### src/rtl/accum_delta_decoder_if.sv
// rtl/accum_delta_decoder_if.sv - handshake bundle between a driver and the delta decoder
interface accum_delta_decoder_if #(
  parameter int SUM_W   = 7,
  parameter int DELTA_W = 4,
  parameter int CNT_W   = 8
);
  logic               resync;
  logic               in_valid;
  logic               in_ready;
  logic [SUM_W-1:0]   in_sum;
  logic               out_valid;
  logic               out_ready;
  logic [DELTA_W-1:0] out_delta;
  logic               out_err;
  logic [CNT_W-1:0]   err_cnt;
  logic               primed;

  modport master (
    output resync, in_valid, in_sum, out_ready,
    input  in_ready, out_valid, out_delta, out_err, err_cnt, primed
  );

  modport slave (
    input  resync, in_valid, in_sum, out_ready,
    output in_ready, out_valid, out_delta, out_err, err_cnt, primed
  );
endinterface

### src/rtl/accum_delta_decoder.sv
// rtl/accum_delta_decoder.sv - recovers per-sample increments from a running-sum accumulator stream
module accum_delta_decoder #(
  parameter int SUM_W   = 7,
  parameter int DELTA_W = 4,
  parameter int CNT_W   = 8
) (
  input  logic                  clk,
  input  logic                  rst,
  accum_delta_decoder_if.slave  bus
);

  typedef enum logic {PRIME, RUN} state_t;

  state_t             state;
  logic               primed_q;
  logic [SUM_W-2:0]   base;
  logic [CNT_W-1:0]   err_cnt_q;

  // Two-entry FIFO kept as explicit head/tail registers so the head is a plain flop output
  logic [1:0]         count;
  logic [DELTA_W-1:0] head_delta;
  logic               head_err;
  logic [DELTA_W-1:0] tail_delta;
  logic               tail_err;

  logic               in_ready;
  logic               accept;
  logic               push;
  logic               pop;
  logic [SUM_W:0]     diff;
  logic               err;
  logic [DELTA_W-1:0] delta;

  assign in_ready = !rst && !bus.resync && (count < 2'd2);
  assign accept   = bus.in_valid && in_ready;
  assign push     = accept && (state == RUN);
  assign pop      = (count != 2'd0) && bus.out_ready;

  // Baseline has no carry bit, so the sample's carry naturally adds 2**(SUM_W-1) to the difference
  assign diff  = {1'b0, bus.in_sum} - {2'b00, base};
  assign err   = diff[SUM_W] || (diff[SUM_W-1:DELTA_W] != '0);
  assign delta = err ? '0 : diff[DELTA_W-1:0];

  // PRIME/RUN state machine and baseline capture; resync drops back to PRIME
  always_ff @(posedge clk) begin
    if (rst) begin
      state    <= PRIME;
      primed_q <= 1'b0;
      base     <= '0;
    end else if (bus.resync) begin
      state    <= PRIME;
      primed_q <= 1'b0;
    end else if (accept) begin
      base     <= bus.in_sum[SUM_W-2:0];
      state    <= RUN;
      primed_q <= 1'b1;
    end
  end

  // Saturating count of illegal increments; survives resync
  always_ff @(posedge clk) begin
    if (rst) begin
      err_cnt_q <= '0;
    end else if (push && err && (err_cnt_q != '1)) begin
      err_cnt_q <= err_cnt_q + 1'b1;
    end
  end

  // Output FIFO: push goes to head when it is (or becomes) free, otherwise to tail
  always_ff @(posedge clk) begin
    if (rst || bus.resync) begin
      count      <= 2'd0;
      head_delta <= '0;
      head_err   <= 1'b0;
      tail_delta <= '0;
      tail_err   <= 1'b0;
    end else begin
      unique case ({push, pop})
        2'b10: begin
          if (count == 2'd0) begin
            head_delta <= delta;
            head_err   <= err;
          end else begin
            tail_delta <= delta;
            tail_err   <= err;
          end
          count <= count + 2'd1;
        end
        2'b01: begin
          head_delta <= tail_delta;
          head_err   <= tail_err;
          count      <= count - 2'd1;
        end
        2'b11: begin
          head_delta <= delta;
          head_err   <= err;
        end
        default: begin
        end
      endcase
    end
  end

  assign bus.in_ready  = in_ready;
  assign bus.out_valid = (count != 2'd0);
  assign bus.out_delta = head_delta;
  assign bus.out_err   = head_err;
  assign bus.err_cnt   = err_cnt_q;
  assign bus.primed    = primed_q;

endmodule

### src/flat_wrapper.sv
// flat-port wrapper written by rule: the top's interface ports become plain ports
module accum_delta_decoder_flat 
#(
  parameter int SUM_W   = 7,
  parameter int DELTA_W = 4,
  parameter int CNT_W   = 8
)
  (clk, rst, bus_resync, bus_in_valid, bus_in_sum, bus_out_ready, bus_in_ready, bus_out_valid, bus_out_delta, bus_out_err, bus_err_cnt, bus_primed);
  accum_delta_decoder_if #(.SUM_W(SUM_W), .DELTA_W(DELTA_W), .CNT_W(CNT_W)) bus_i ();
  input  logic clk;
  input  logic rst;
  input wire logic [$bits(bus_i.resync)-1:0] bus_resync;
  input wire logic [$bits(bus_i.in_valid)-1:0] bus_in_valid;
  input wire logic [$bits(bus_i.in_sum)-1:0] bus_in_sum;
  input wire logic [$bits(bus_i.out_ready)-1:0] bus_out_ready;
  output wire logic [$bits(bus_i.in_ready)-1:0] bus_in_ready;
  output wire logic [$bits(bus_i.out_valid)-1:0] bus_out_valid;
  output wire logic [$bits(bus_i.out_delta)-1:0] bus_out_delta;
  output wire logic [$bits(bus_i.out_err)-1:0] bus_out_err;
  output wire logic [$bits(bus_i.err_cnt)-1:0] bus_err_cnt;
  output wire logic [$bits(bus_i.primed)-1:0] bus_primed;
  assign bus_i.resync = bus_resync;
  assign bus_i.in_valid = bus_in_valid;
  assign bus_i.in_sum = bus_in_sum;
  assign bus_i.out_ready = bus_out_ready;
  assign bus_in_ready = bus_i.in_ready;
  assign bus_out_valid = bus_i.out_valid;
  assign bus_out_delta = bus_i.out_delta;
  assign bus_out_err = bus_i.out_err;
  assign bus_err_cnt = bus_i.err_cnt;
  assign bus_primed = bus_i.primed;
  accum_delta_decoder #(.SUM_W(SUM_W), .DELTA_W(DELTA_W), .CNT_W(CNT_W)) u_core (.clk(clk), .rst(rst), .bus(bus_i));
endmodule
### config.mk
export PLATFORM = ihp-sg13g2
export DESIGN_NAME = accum_delta_decoder_flat
export DESIGN_NICKNAME = d
export VERILOG_FILES = /design/src/rtl/accum_delta_decoder_if.sv /design/src/rtl/accum_delta_decoder.sv /design/src/flat_wrapper.sv
export SDC_FILE = /design/constraint.sdc
export NUM_CORES = 1
export LEC_CHECK = 0
export BUFFER_PORTS_ARGS = -buffer_cell sg13g2_buf_1
export CAP_MARGIN = 5
export CORE_MARGIN = 20
export CORE_UTILIZATION = 35
export CTS_CLUSTER_SIZE = 7
export DETAILED_ROUTE_END_ITERATION = 7
export HOLD_SLACK_MARGIN = 0.08
export SYNTH_ARGS = -nofsm -noshare
export SYNTH_HDL_FRONTEND = slang
export SYNTH_SLANG_ARGS = --single-unit
### constraint.sdc
create_clock -name clk -period 1.95 [get_ports clk]
set_clock_uncertainty 0.2 [all_clocks]
set_input_delay 0.0975 -clock clk [delete_from_list [all_inputs] [get_ports clk]]
set_output_delay 0.0975 -clock clk [all_outputs]
set_load 0.05 [all_outputs]
# ---- Word-level counts from Yosys, hierarchy flattened
# Index checks and enable logic that the tools add are counted.
dict set report classes {
  n_lt_le_gt_ge 1
  add_sub_neg 4
  div_mod_pow 0
  mul 0
  shifts 0
  reduce_logical 20
  bitwise 2
  n_eq_ne 5
  mux 6
}
# cell count
set ops {}
lappend ops {{4-bit case mux with 3 select lines} 1}
lappend ops {{8-bit by 1-bit adder with 8-bit output, second input constant} 1}
lappend ops {{4-bit two-way mux} 2}
lappend ops {{8-bit != test, second input constant} 1}
lappend ops {{7-bit by 6-bit subtractor with 8-bit output} 1}
lappend ops {{1-bit logical AND} 7}
lappend ops {{2-bit AND reduction} 3}
lappend ops {{3-bit nonzero test} 2}
lappend ops {{2-bit == test, second input constant} 2}
lappend ops {{2-bit case mux with 2 select lines} 1}
lappend ops {{2-bit nonzero test} 2}
lappend ops {{1-bit case mux with 3 select lines} 1}
lappend ops {{2-bit by 1-bit adder with 2-bit output, second input constant} 1}
lappend ops {{2-bit by 1-bit == test with 1-bit output, second input constant} 1}
lappend ops {{1-bit logical NOT} 2}
lappend ops {{2-bit logical NOT} 1}
lappend ops {{1-bit logical OR} 2}
lappend ops {{2-bit < comparator, second input constant} 1}
lappend ops {{2-bit by 1-bit != test with 1-bit output, second input constant} 1}
lappend ops {{1-bit NOT} 2}
lappend ops {{2-bit OR reduction} 1}
lappend ops {{2-bit by 1-bit subtractor with 2-bit output, second input constant} 1}
lappend ops {{1-bit two-way mux} 1}
dict set report word_totals {
  memories 0
  reg_bits 27
  latch_bits 0
  output_inout_bits 16
  mem_bits_rw 0
  inputBits 12
  romBits 0
}

# ---- Logic depth before layout (Yosys ltp)
# Gate-level depths: netlist (run 1).
dict set report logic_depth {
  ltp_word 8
  ltp_mapped 8
  ltp_nobuf 7
}

# ---- Worst setup path after synthesis (run 1)
# Ideal clock, no wire load.
dict set report synth_path {
  kind {reg2reg}
  from {register u_core.count[1]}
  to {register u_core.err_cnt_q[6], in the netlist u_core.bus.err_cnt[6]}
  setup_ns 0.122
  synth_period_minus_slack_ns 1.655
  path_stages_with_launch 7
  t_arrival_ns 1.333
  slack_ns 0.295
  path_buffers 2
  cell_sequence {dfrbpq_1 -> nor3_2 -> nand3_1 -> buf_4 -> buf_1 -> nor4_2 -> mux2_1}
}
dict set report synth_via {
  elab_chain_cells 6
}
# item line_no
set synth_lines {}
lappend synth_lines {{start, declared} accum_delta_decoder.sv:20} ;# logic [1:0] count;
lappend synth_lines {{start signal, assigned} accum_delta_decoder.sv:87} ;# count <= count + 2'd1;
lappend synth_lines {{start signal, assigned} accum_delta_decoder.sv:92} ;# count <= count - 2'd1;
lappend synth_lines {{2-bit < comparator} accum_delta_decoder.sv:34} ;# assign in_ready = !rst && !bus.resync && (count < 2'd2);
lappend synth_lines {{1-bit logical AND} accum_delta_decoder.sv:34}
lappend synth_lines {{via bus_in_ready} flat_wrapper.sv:16} ;# output wire logic [$bits(bus_i.in_ready)-1:0] bus_in_ready;
lappend synth_lines {{1-bit logical AND} accum_delta_decoder.sv:35} ;# assign accept = bus.in_valid && in_ready;
lappend synth_lines {{1-bit logical AND} accum_delta_decoder.sv:36} ;# assign push = accept && (state == RUN);
lappend synth_lines {{1-bit logical AND (2 in series)} accum_delta_decoder.sv:64} ;# end else if (push && err && (err_cnt_q != '1)) begin
lappend synth_lines {{end signal, assigned} accum_delta_decoder.sv:65} ;# err_cnt_q <= err_cnt_q + 1'b1;
lappend synth_lines {{end, declared} accum_delta_decoder.sv:17} ;# logic [CNT_W-1:0] err_cnt_q;
# The timed path passes the listed nets, and every way through them passes these cells.
# A chain may end at the register's enable or synchronous reset.

# ---- Final worst setup path (run 1)
dict set report layout_path {
  from {input bus_in_sum[0]}
  to {register u_core.head_delta[3], in the netlist u_core.bus.out_delta[3]}
}
dict set report layout_via {
  elab_chain_cells 6
}
# item line_no
set layout_lines {}
lappend layout_lines {{start, declared} flat_wrapper.sv:14} ;# input wire logic [$bits(bus_i.in_sum)-1:0] bus_in_sum;
lappend layout_lines {{7-bit by 6-bit subtractor with 8-bit output *} accum_delta_decoder.sv:40} ;# assign diff = {1'b0, bus.in_sum} - {2'b00, base};
lappend layout_lines {{3-bit nonzero test} accum_delta_decoder.sv:41} ;# assign err = diff[SUM_W] || (diff[SUM_W-1:DELTA_W] != '0);
lappend layout_lines {{1-bit logical OR} accum_delta_decoder.sv:41}
lappend layout_lines {{4-bit two-way mux *} accum_delta_decoder.sv:42} ;# assign delta = err ? '0 : diff[DELTA_W-1:0];
lappend layout_lines {{4-bit two-way mux} accum_delta_decoder.sv:80} ;# if (count == 2'd0) begin
lappend layout_lines {{4-bit case mux with 3 select lines *} accum_delta_decoder.sv:78} ;# unique case ({push, pop})
lappend layout_lines {{end signal, assigned} accum_delta_decoder.sv:81} ;# head_delta <= delta;
lappend layout_lines {{end signal, assigned} accum_delta_decoder.sv:90} ;# head_delta <= tail_delta;
lappend layout_lines {{end signal, assigned} accum_delta_decoder.sv:95} ;# head_delta <= delta;
lappend layout_lines {{end, declared} accum_delta_decoder.sv:21} ;# logic [DELTA_W-1:0] head_delta;
# Mark *: on every way between the ends. The rest lies on a longest branch, timed or not. The select of a mux whose other input is x is not followed.

==> metrics.txt, run 1 <==
highest metal used Metal4; final WL 6060 um; Die W 135 um; fmax 553 MHz; I/O pin count 28; RePlAce Congestion 0.479; clk sinks 27; hold depth 2; actual slew at the worst max-slew pin 0.374 ns; Routed Antenna Nets 0; R2R depth 7; area grow syn2layout 21.2%; Yosys Warn Count 1; Final #Nets 303; register area share after synthesis 41.9%; slack of the critical path 0.141 ns; Vias/cell between 5 and 6; vias 1,643; largest net degree at the start of global routing 9; status completed; CTS Buf Count 5; Netlist cell types 32; Slew Viols, Final 0; Metal4 wire len 118 um; Seq cells post-synth 27; max-fanout violation count 0; root buffer cell buf_4; IO Port Bufs 27; worst vdd ir 2.14 mV; Tcrit/Tclk final 92.8%; Crit. End Element flop; Die Area 18,200 um2; Layout Cells excl Fill 290; Initial Util between 30% and 40%; final setup fails 0; critical path class in -> reg; max-cap viol count 0; RSZ-0062 raised after global routing false; syn_area_per_cell 14.7 um2; Post-Route Setup TNS 0 ns; most frequent cells in the layout buf_1 (38), dfrbpq_1 (27), tiehi (27); WL Metal2 between 3000 and 4000 um; GR Overflow Total 0; CTS tree done; Setup crit start kind input port; routed length on Metal3 2540 um; Longest Clk Path Bufs 2; first-pass GRT wire length 9720 um; drt drc 0; most common cell after layout, fill and taps aside buf_1; CORE AREA 8580 um2; Wirelength per Cell 20.9 um; Top FF cell, synth dfrbpq_1; clock transition at the registers of the reported paths 0.05 ns; leakage power 0.308 uW; headroom to the max-slew limit 85.1%; clock latency on the worst-skew pair 0.20 ns; Worst Path Required 1.80 ns; vias in the first global route 1,597; Cells after Synth 215; hold_ws 0.0986 ns; Final min period 1.81 ns; Crit path arrival time 1.66 ns; total power 1070 uW; pre-CTS WS about 0.23 ns; n_diodes 0; critical-path maximum fanout 8; initial antenna violation count 0; Hold WC Path Type reg -> reg; row cnt 24; Initial DRC Count 64; H-tree Lvls 2; GRT Overall Usage roughly 4.8%; Syn Std Cell Area 3160 um2; First-pass DRT Iterations 4; Post-DP HPWL 4770 um; proportion of layout cells with a drive suffix above 1 4.83%; Tap Cells 0; Die Height 135 um; Fin. Hold Viols 0; P per Cell Area ~280 nW/um2; Placed Cells 271
cell families after synthesis:
group | count (synthesis) | share of synthesized area [%]
compound gates | 49 | 15.3
flops | 27 | 41.9
mux | 6 | 3.45
buf+inv | 24 | 5.63
other cells | 1 | 0.230
simple gates | 101 | 30.3
xor+xnor | 7 | 3.22
layout make-up:
class	instances	area, um2
clock buffers	5	72.6
clock inverters	1	5.44
fillers	541	4750
inverters	15	81.6
multi-input cells	163	1650
flip-flops and latches	27	1320
tie cells	27	196
repair buffers	52	497
cell usage after synthesis, types with 4 or more instances:
library cell / n / area, um2
dfrbpq_1: 27 / 1320
nor2_1: 11 / 79.8
mux2_1: 6 / 109
nand4_1: 4 / 43.5
inv_1: 15 / 81.6
buf_1: 6 / 43.5
xnor2_1: 5 / 72.6
o21ai_1: 25 / 227
nand2_1: 23 / 167
nor4_2: 4 / 87.1
nand2b_1: 8 / 72.6
nor3_1: 8 / 72.6
nor2b_1: 9 / 81.6
a21oi_1: 15 / 136
nand3_1: 18 / 163
a221oi_1: 5 / 72.6
worst paths after layout:
check | from | end | slack (ns)
setup reg to reg | u_core.base[0] | u_core.bus.out_delta[3] | 0.30
hold reg to reg | u_core.tail_delta[0] | u_core.tail_delta[0] | 0.1
hold / removal | u_core.tail_delta[0] | u_core.tail_delta[0] | 0.1
setup / recovery | bus_in_sum[0] | u_core.bus.out_delta[3] | 0.14
sequential cells by signal, summed over array words and instances (netlist names):
signal / count
u_core.base: 6
u_core.bus.err_cnt: 8
u_core.bus.out_delta: 4
u_core.bus.out_err: 1
u_core.count: 2
u_core.state: 1
u_core.tail_delta: 4
u_core.tail_err: 1
where the power goes:
part,internal (uW),switching [uW],total [uW]
sequential,753,3.52,757
combinational,38.7,57.6,96.3
clock,96.5,118,215
through the flow:
step	instance area [um2]	utilization [%]
floorplan	3350	-
CTS	3830	44.6
global placement	3540	41.2
finish	3830	44.6
global route	3830	44.6
detailed placement	3540	41.2
layer usage:
layer | vias to the layer above | track usage [%]
Metal5 | - | 0
Metal4 | 0 | 0
Metal3 | 20 | 7.32
Metal2 | 727 | 12.5
Metal1 | 896 | -
worst max-delay path: stages:
cell and delay [ns]:
dlygate4sd3_1 0.35, buf_1 0.10, nand2b_1 0.11, a221oi_1 0.15, a22oi_1 0.19, mux2_2 0.25
buf_2 0.15, nand2_1 0.09, a221oi_1 0.17
what timing repair did:
item                                   CTS  global route
hold buffers                            13             0
gates resized for setup                  0             1
endpoints found under the hold margin   18             0
setup endpoints to repair                0             6
setup buffers                            0             0
(Power assumes the default switching activity.)
==> inputs of run 2 (changes only) <==
PLACE_DENSITY = 0.62   (was unset)
==> metrics.txt, run 2 (synthesized netlist as in run 1, its figures left out) <==
Post-Route Setup TNS 0 ns (unchanged); vias in the first global route 1,673 (+4.8%); max-fanout violation count 0 (unchanged); Initial Util 36.8% (unchanged); Fin. Hold Viols 0 (unchanged); row cnt 24 (unchanged); critical path class in -> reg; Crit. End Element flop; Tcrit/Tclk final 93.2% (+0.38 points); GRT Overall Usage 4.78% (-0.011 points); largest net degree at the start of global routing 9 (unchanged); headroom to the max-slew limit 86.8% (+1.7 points); final WL 6010 um (-0.84%); root buffer cell buf_4; Final min period 1.82 ns (+0.00738 ns); critical-path maximum fanout 8 (unchanged); area of the multi-input gates 1660 um2 (+0.66%); final setup fails 0 (unchanged); CORE AREA 8580 um2 (unchanged); Die Height 135 um (unchanged); hold depth 2 (unchanged); n_diodes 0 (unchanged); H-tree Lvls 2 (unchanged); Final #Nets 309 (+2.0%); Post-DP HPWL 4700 um (-1.5%); Crit path arrival time 1.67 ns (about the same); GR Overflow Total 0 (unchanged); Die Area 18,200 um2 (unchanged); actual slew at the worst max-slew pin 0.331 ns (-0.0430 ns); worst reg2reg path endpoint u_core.count[0]; initial antenna violation count 0 (unchanged); Post-Layout Inst Area 3920 um2 (+2.3%); vias 1,636 (-0.43%); Wirelength per Cell 20.3 um (-2.9%); Worst Path Required 1.81 ns (about the same); Hold WC Path Type reg -> reg; Die W 135 um (unchanged); Longest Clk Path Bufs 2 (unchanged); clock transition at the registers of the reported paths 0.05 ns (about the same); Setup crit start kind input port; RR Startpoint u_core.count[0]; worst vdd ir 2.23 mV (+4.0%); Reg area 1320 um2 (unchanged); CTS tree done; drt drc 0 (unchanged); total power 1070 uW (+0.20%); P per Cell Area 273 nW/um2 (-2.1%); clock latency on the worst-skew pair 0.20 ns (about the same); status completed; CTS Buf Count 5 (unchanged); fillers 536 (-0.92%); proportion of layout cells with a drive suffix above 1 4.73% (-0.098 points); Hold Crit Start u_core.tail_delta[0]; Initial DRC Count 52 (-19%); I/O pin count 28 (unchanged); First-pass DRT Iterations 4 (unchanged); max-cap viol count 0 (unchanged); IO Port Bufs 27 (unchanged); worst-case hold path end point u_core.tail_delta[0]; Slew Viols, Final 0 (unchanged); area grow syn2layout 24.0%; fmax 550 MHz (-0.41%); worst setup path start bus_in_sum[5]; most frequent cells in the layout buf_1 (41), dfrbpq_1 (27), tiehi (27); Reg2Reg Setup Slack 0.26 ns (-0.04 ns); max reg flops 8 (unchanged); clk sinks 27 (unchanged); first-pass GRT wire length 9730 um (+0.14%); leakage power 0.303 uW (-1.3%); post-placement cell area 3530 um2 (about the same); Routed Antenna Nets 0 (unchanged); Vias/cell 5.53 (-2.4%); Tap Cells 0 (unchanged); RSZ-0062 raised after global routing false; most common cell after layout, fill and taps aside buf_1; R2R depth 7 (unchanged); RePlAce Congestion 0.475 (-0.75%)
==> run 2: critical path, cell delays in order <==
cell and delay [ns]:
dlygate4sd3_1 0.36, buf_1 0.10, xor2_1 0.16, nor4_1 0.25
mux2_2 0.25, buf_1 0.19, buf_1 0.12, nor2_1 0.04
nor3_1 0.11
==> run 2: stage by stage <==
stage / instances / hold WS (ns) / utilization, % / setup WS [ns]
2_1_floorplan: 241 / 0.00682 / - / 0.295
6_report: 296 / 0.100 / 45.7 / 0.133
4_1_cts: 294 / 0.106 / 45.3 / 0.0220
5_1_grt: 296 / 0.136 / 45.7 / 0.0233
3_5_place_dp: 271 / 0.0909 / 41.2 / 0.187
3_3_place_gp: 271 / 0.0837 / 41.2 / 0.244
==> run 2: how the worst max path moves through the flow <==
stage,to,depth (start not counted),slack [ns]
final,u_core.bus.out_delta[0],9,0.13
after global routing,u_core.bus.out_delta[0],10,0.02
after CTS,u_core.bus.out_delta[0],10,0.02
after detailed placement,u_core.bus.out_delta[0],9,0.19
after global placement,u_core.bus.out_delta[3],8,0.24
after floorplan,u_core.bus.err_cnt[6],6,0.30
==> run 2: where the power goes <==
| group | internal, uW | total (uW) | switching (uW) |
|---|---|---|---|
| logic | 40.8 | 99.4 | 58.6 |
| clock network | 96.5 | 214 | 117 |
| registers | 753 | 757 | 3.61 |
| total | 891 | 1070 | 180 |
==> run 2: cell type report <==
cell class / instances / area share [%]
clock buffer: 5 / 1.85
clock inverter: 1 / 0.139
inverter: 15 / 2.08
multi-input combinational: 163 / 42.5
sequential: 27 / 33.8
tie: 27 / 5.00
timing repair buffer: 58 / 14.7
==> run 2: what timing repair did <==
action / CTS / global route
resized for setup: 0 / 2
setup buffers: 0 / 2
hold endpoints to repair: 19 / 0
hold buffers: 17 / 0
setup endpoints to repair: 0 / 9
==> run 2: metal layers <==
metal | global-route usage, % | routed length [um]
Metal5 | 0 | 0
Metal4 | 0.0787 | 118
Metal3 | 7.20 | 2510
Metal2 | 12.5 | 3380
==> inputs of run 3 (changes only) <==
--- a/config.mk
+++ b/config.mk
@@ -7,2 +7,3 @@
 export LEC_CHECK = 0
+export ABC_CLOCK_PERIOD_IN_PS = 1950
 export BUFFER_PORTS_ARGS = -buffer_cell sg13g2_buf_1
@@ -11,3 +12,2 @@
 export CORE_UTILIZATION = 35
-export CTS_CLUSTER_SIZE = 7
 export DETAILED_ROUTE_END_ITERATION = 7
==> constraint.sdc (replaced) <==
create_clock -name clk -period 1.95 [get_ports clk]
set_clock_uncertainty 0.2 [all_clocks]
set_input_delay 0 -clock clk [delete_from_list [all_inputs] [get_ports clk]]
set_output_delay 0 -clock clk [all_outputs]
set_load 0.05 [all_outputs]
==> metrics.txt, run 3 (synthesized netlist as in run 1, its figures left out) <==
initial antenna violation count 0 (unchanged); Crit path arrival time 1.73 ns (+0.06 ns); vias in the first global route 1,645 (-1.7%); Fin. Hold Viols 0 (unchanged); first-pass GRT wire length 9700 um (-0.37%); Crit. End Element flop; Hold WC Path Type reg -> reg; H-tree Lvls 2 (unchanged); Die W 135 um (unchanged); Die Height 135 um (unchanged); largest net degree at the start of global routing 9 (unchanged); Longest Clk Path Bufs 2 (unchanged); First-pass DRT Iterations 4 (unchanged); Post-Layout Inst Area 3980 um2 (+1.5%); Vias/cell 5.51 (-0.34%); Tap Cells 0 (unchanged); RePlAce Congestion 0.473 (-0.51%); RSZ-0062 raised after global routing false; area grow syn2layout 25.8%; vias 1,647 (+0.67%); final setup fails 0 (unchanged); critical path class in -> reg; root buffer cell buf_4; Final #Nets 312 (+0.97%); max-fanout violation count 0 (unchanged); headroom to the max-slew limit 87.1% (+0.32 points); final WL 6020 um (+0.25%); GR Overflow Total 0 (unchanged); CORE AREA 8580 um2 (unchanged); worst vdd ir 3.01 mV (+35%); n_diodes 0 (unchanged); clock transition at the registers of the reported paths 0.05 ns (about the same); Final min period 1.85 ns (+0.0373 ns); Initial DRC Count 70 (+35%); Worst Path Required 1.83 ns (+0.02 ns); Die Area 18,200 um2 (unchanged); Initial Util 36.8% (unchanged); actual slew at the worst max-slew pin 0.323 ns (-0.00814 ns); GRT Overall Usage 4.73% (-0.057 points); P per Cell Area 270 nW/um2 (-1.2%); proportion of layout cells with a drive suffix above 1 4.68% (-0.047 points); clk sinks 27 (unchanged); Tcrit/Tclk final 95.1% (+1.9 points); CTS tree done; leakage power 0.298 uW (-1.6%); IO Port Bufs 27 (unchanged); clock latency on the worst-skew pair 0.19 ns (about the same); status completed; critical-path maximum fanout 8 (unchanged); Post-DP HPWL 4650 um (-1.1%); drt drc 0 (unchanged); Slew Viols, Final 0 (unchanged); max-cap viol count 0 (unchanged); fmax 539 MHz (-2.0%); most common cell after layout, fill and taps aside buf_1; I/O pin count 28 (unchanged); post-placement cell area 3530 um2 (unchanged); most frequent cells in the layout buf_1 (38), dfrbpq_1 (27), tiehi (27); Setup crit start kind input port; CTS Buf Count 5 (unchanged); max reg flops 8 (unchanged); Wirelength per Cell 20.1 um (-0.76%); row cnt 24 (unchanged); Routed Antenna Nets 0 (unchanged); Post-Route Setup TNS 0 ns (unchanged)
## run 3: cell count changes in the layout (fill, tap and decap cells not counted), sizes merged
cell	before	now
dlygate4sd3	17	22
buf	46	44
## run 3: worst paths after layout
path / slack, ns / startpoint / cells after the start / to
worst max-delay path: 0.1 / rst / 8 / u_core.base[5]
worst min-delay path: 0.1 / u_core.tail_delta[0] / 2 / u_core.tail_delta[0]
worst max register to register: 0.17 / u_core.count[1] / 6 / u_core.base[5]
worst min register to register: 0.1 / u_core.tail_delta[0] / 2 / u_core.tail_delta[0]
## run 3: per-stage QoR
stage	total power (uW)	std cells	hold WS, ns	worst slack, ns	util [%]
floorplan	827	241	-0.105	0.295	-
global placement	850	271	-0.00482	0.240	41.2
detailed placement	849	271	0.00482	0.205	41.2
CTS	1080	299	0.104	0.0723	46.3
global route	1120	299	0.114	0.0169	46.3
finish	1070	299	0.0961	0.0961	46.3
## run 3: layout make-up
type / count / area [um2]
Multi-Input combinational cell: 163 / 1650
Tie cell: 27 / 196
Clock buffer: 5 / 72.6
Fill cell: 542 / 4600
Sequential cell: 27 / 1320
Timing Repair Buffer: 61 / 644
Inverter: 15 / 81.6
Clock inverter: 1 / 5.44
## run 3: power by group
part           switching, uW  internal, uW  total [uW]
Clock                    118          96.5         214
Combinational           58.3          44.2         103
Sequential              3.68           753         757
## run 3: worst max-delay path, cell delays in order
cell	delay, ns
dlygate4sd3_1	0.36
buf_1	0.13
nor3_2	0.13
buf_2	0.17
nand3_1	0.10
dlygate4sd3_1	0.40
a21oi_1	0.07
dlygate4sd3_1	0.38
## run 3: timing repair
item,4_1_cts,5_1_grt
gates resized for setup,0,2
hold buffers,22,0
setup endpoints to repair,0,5
hold endpoints to repair,23,0
setup buffers,0,0
## run 3: layer usage
metal,routed length [um],global-route usage (%),vias to the layer above
Metal1,-,-,914
Metal4,103,0,0
Metal5,0,0,-
Metal3,2510,7.14,20
Metal2,3410,12.4,713
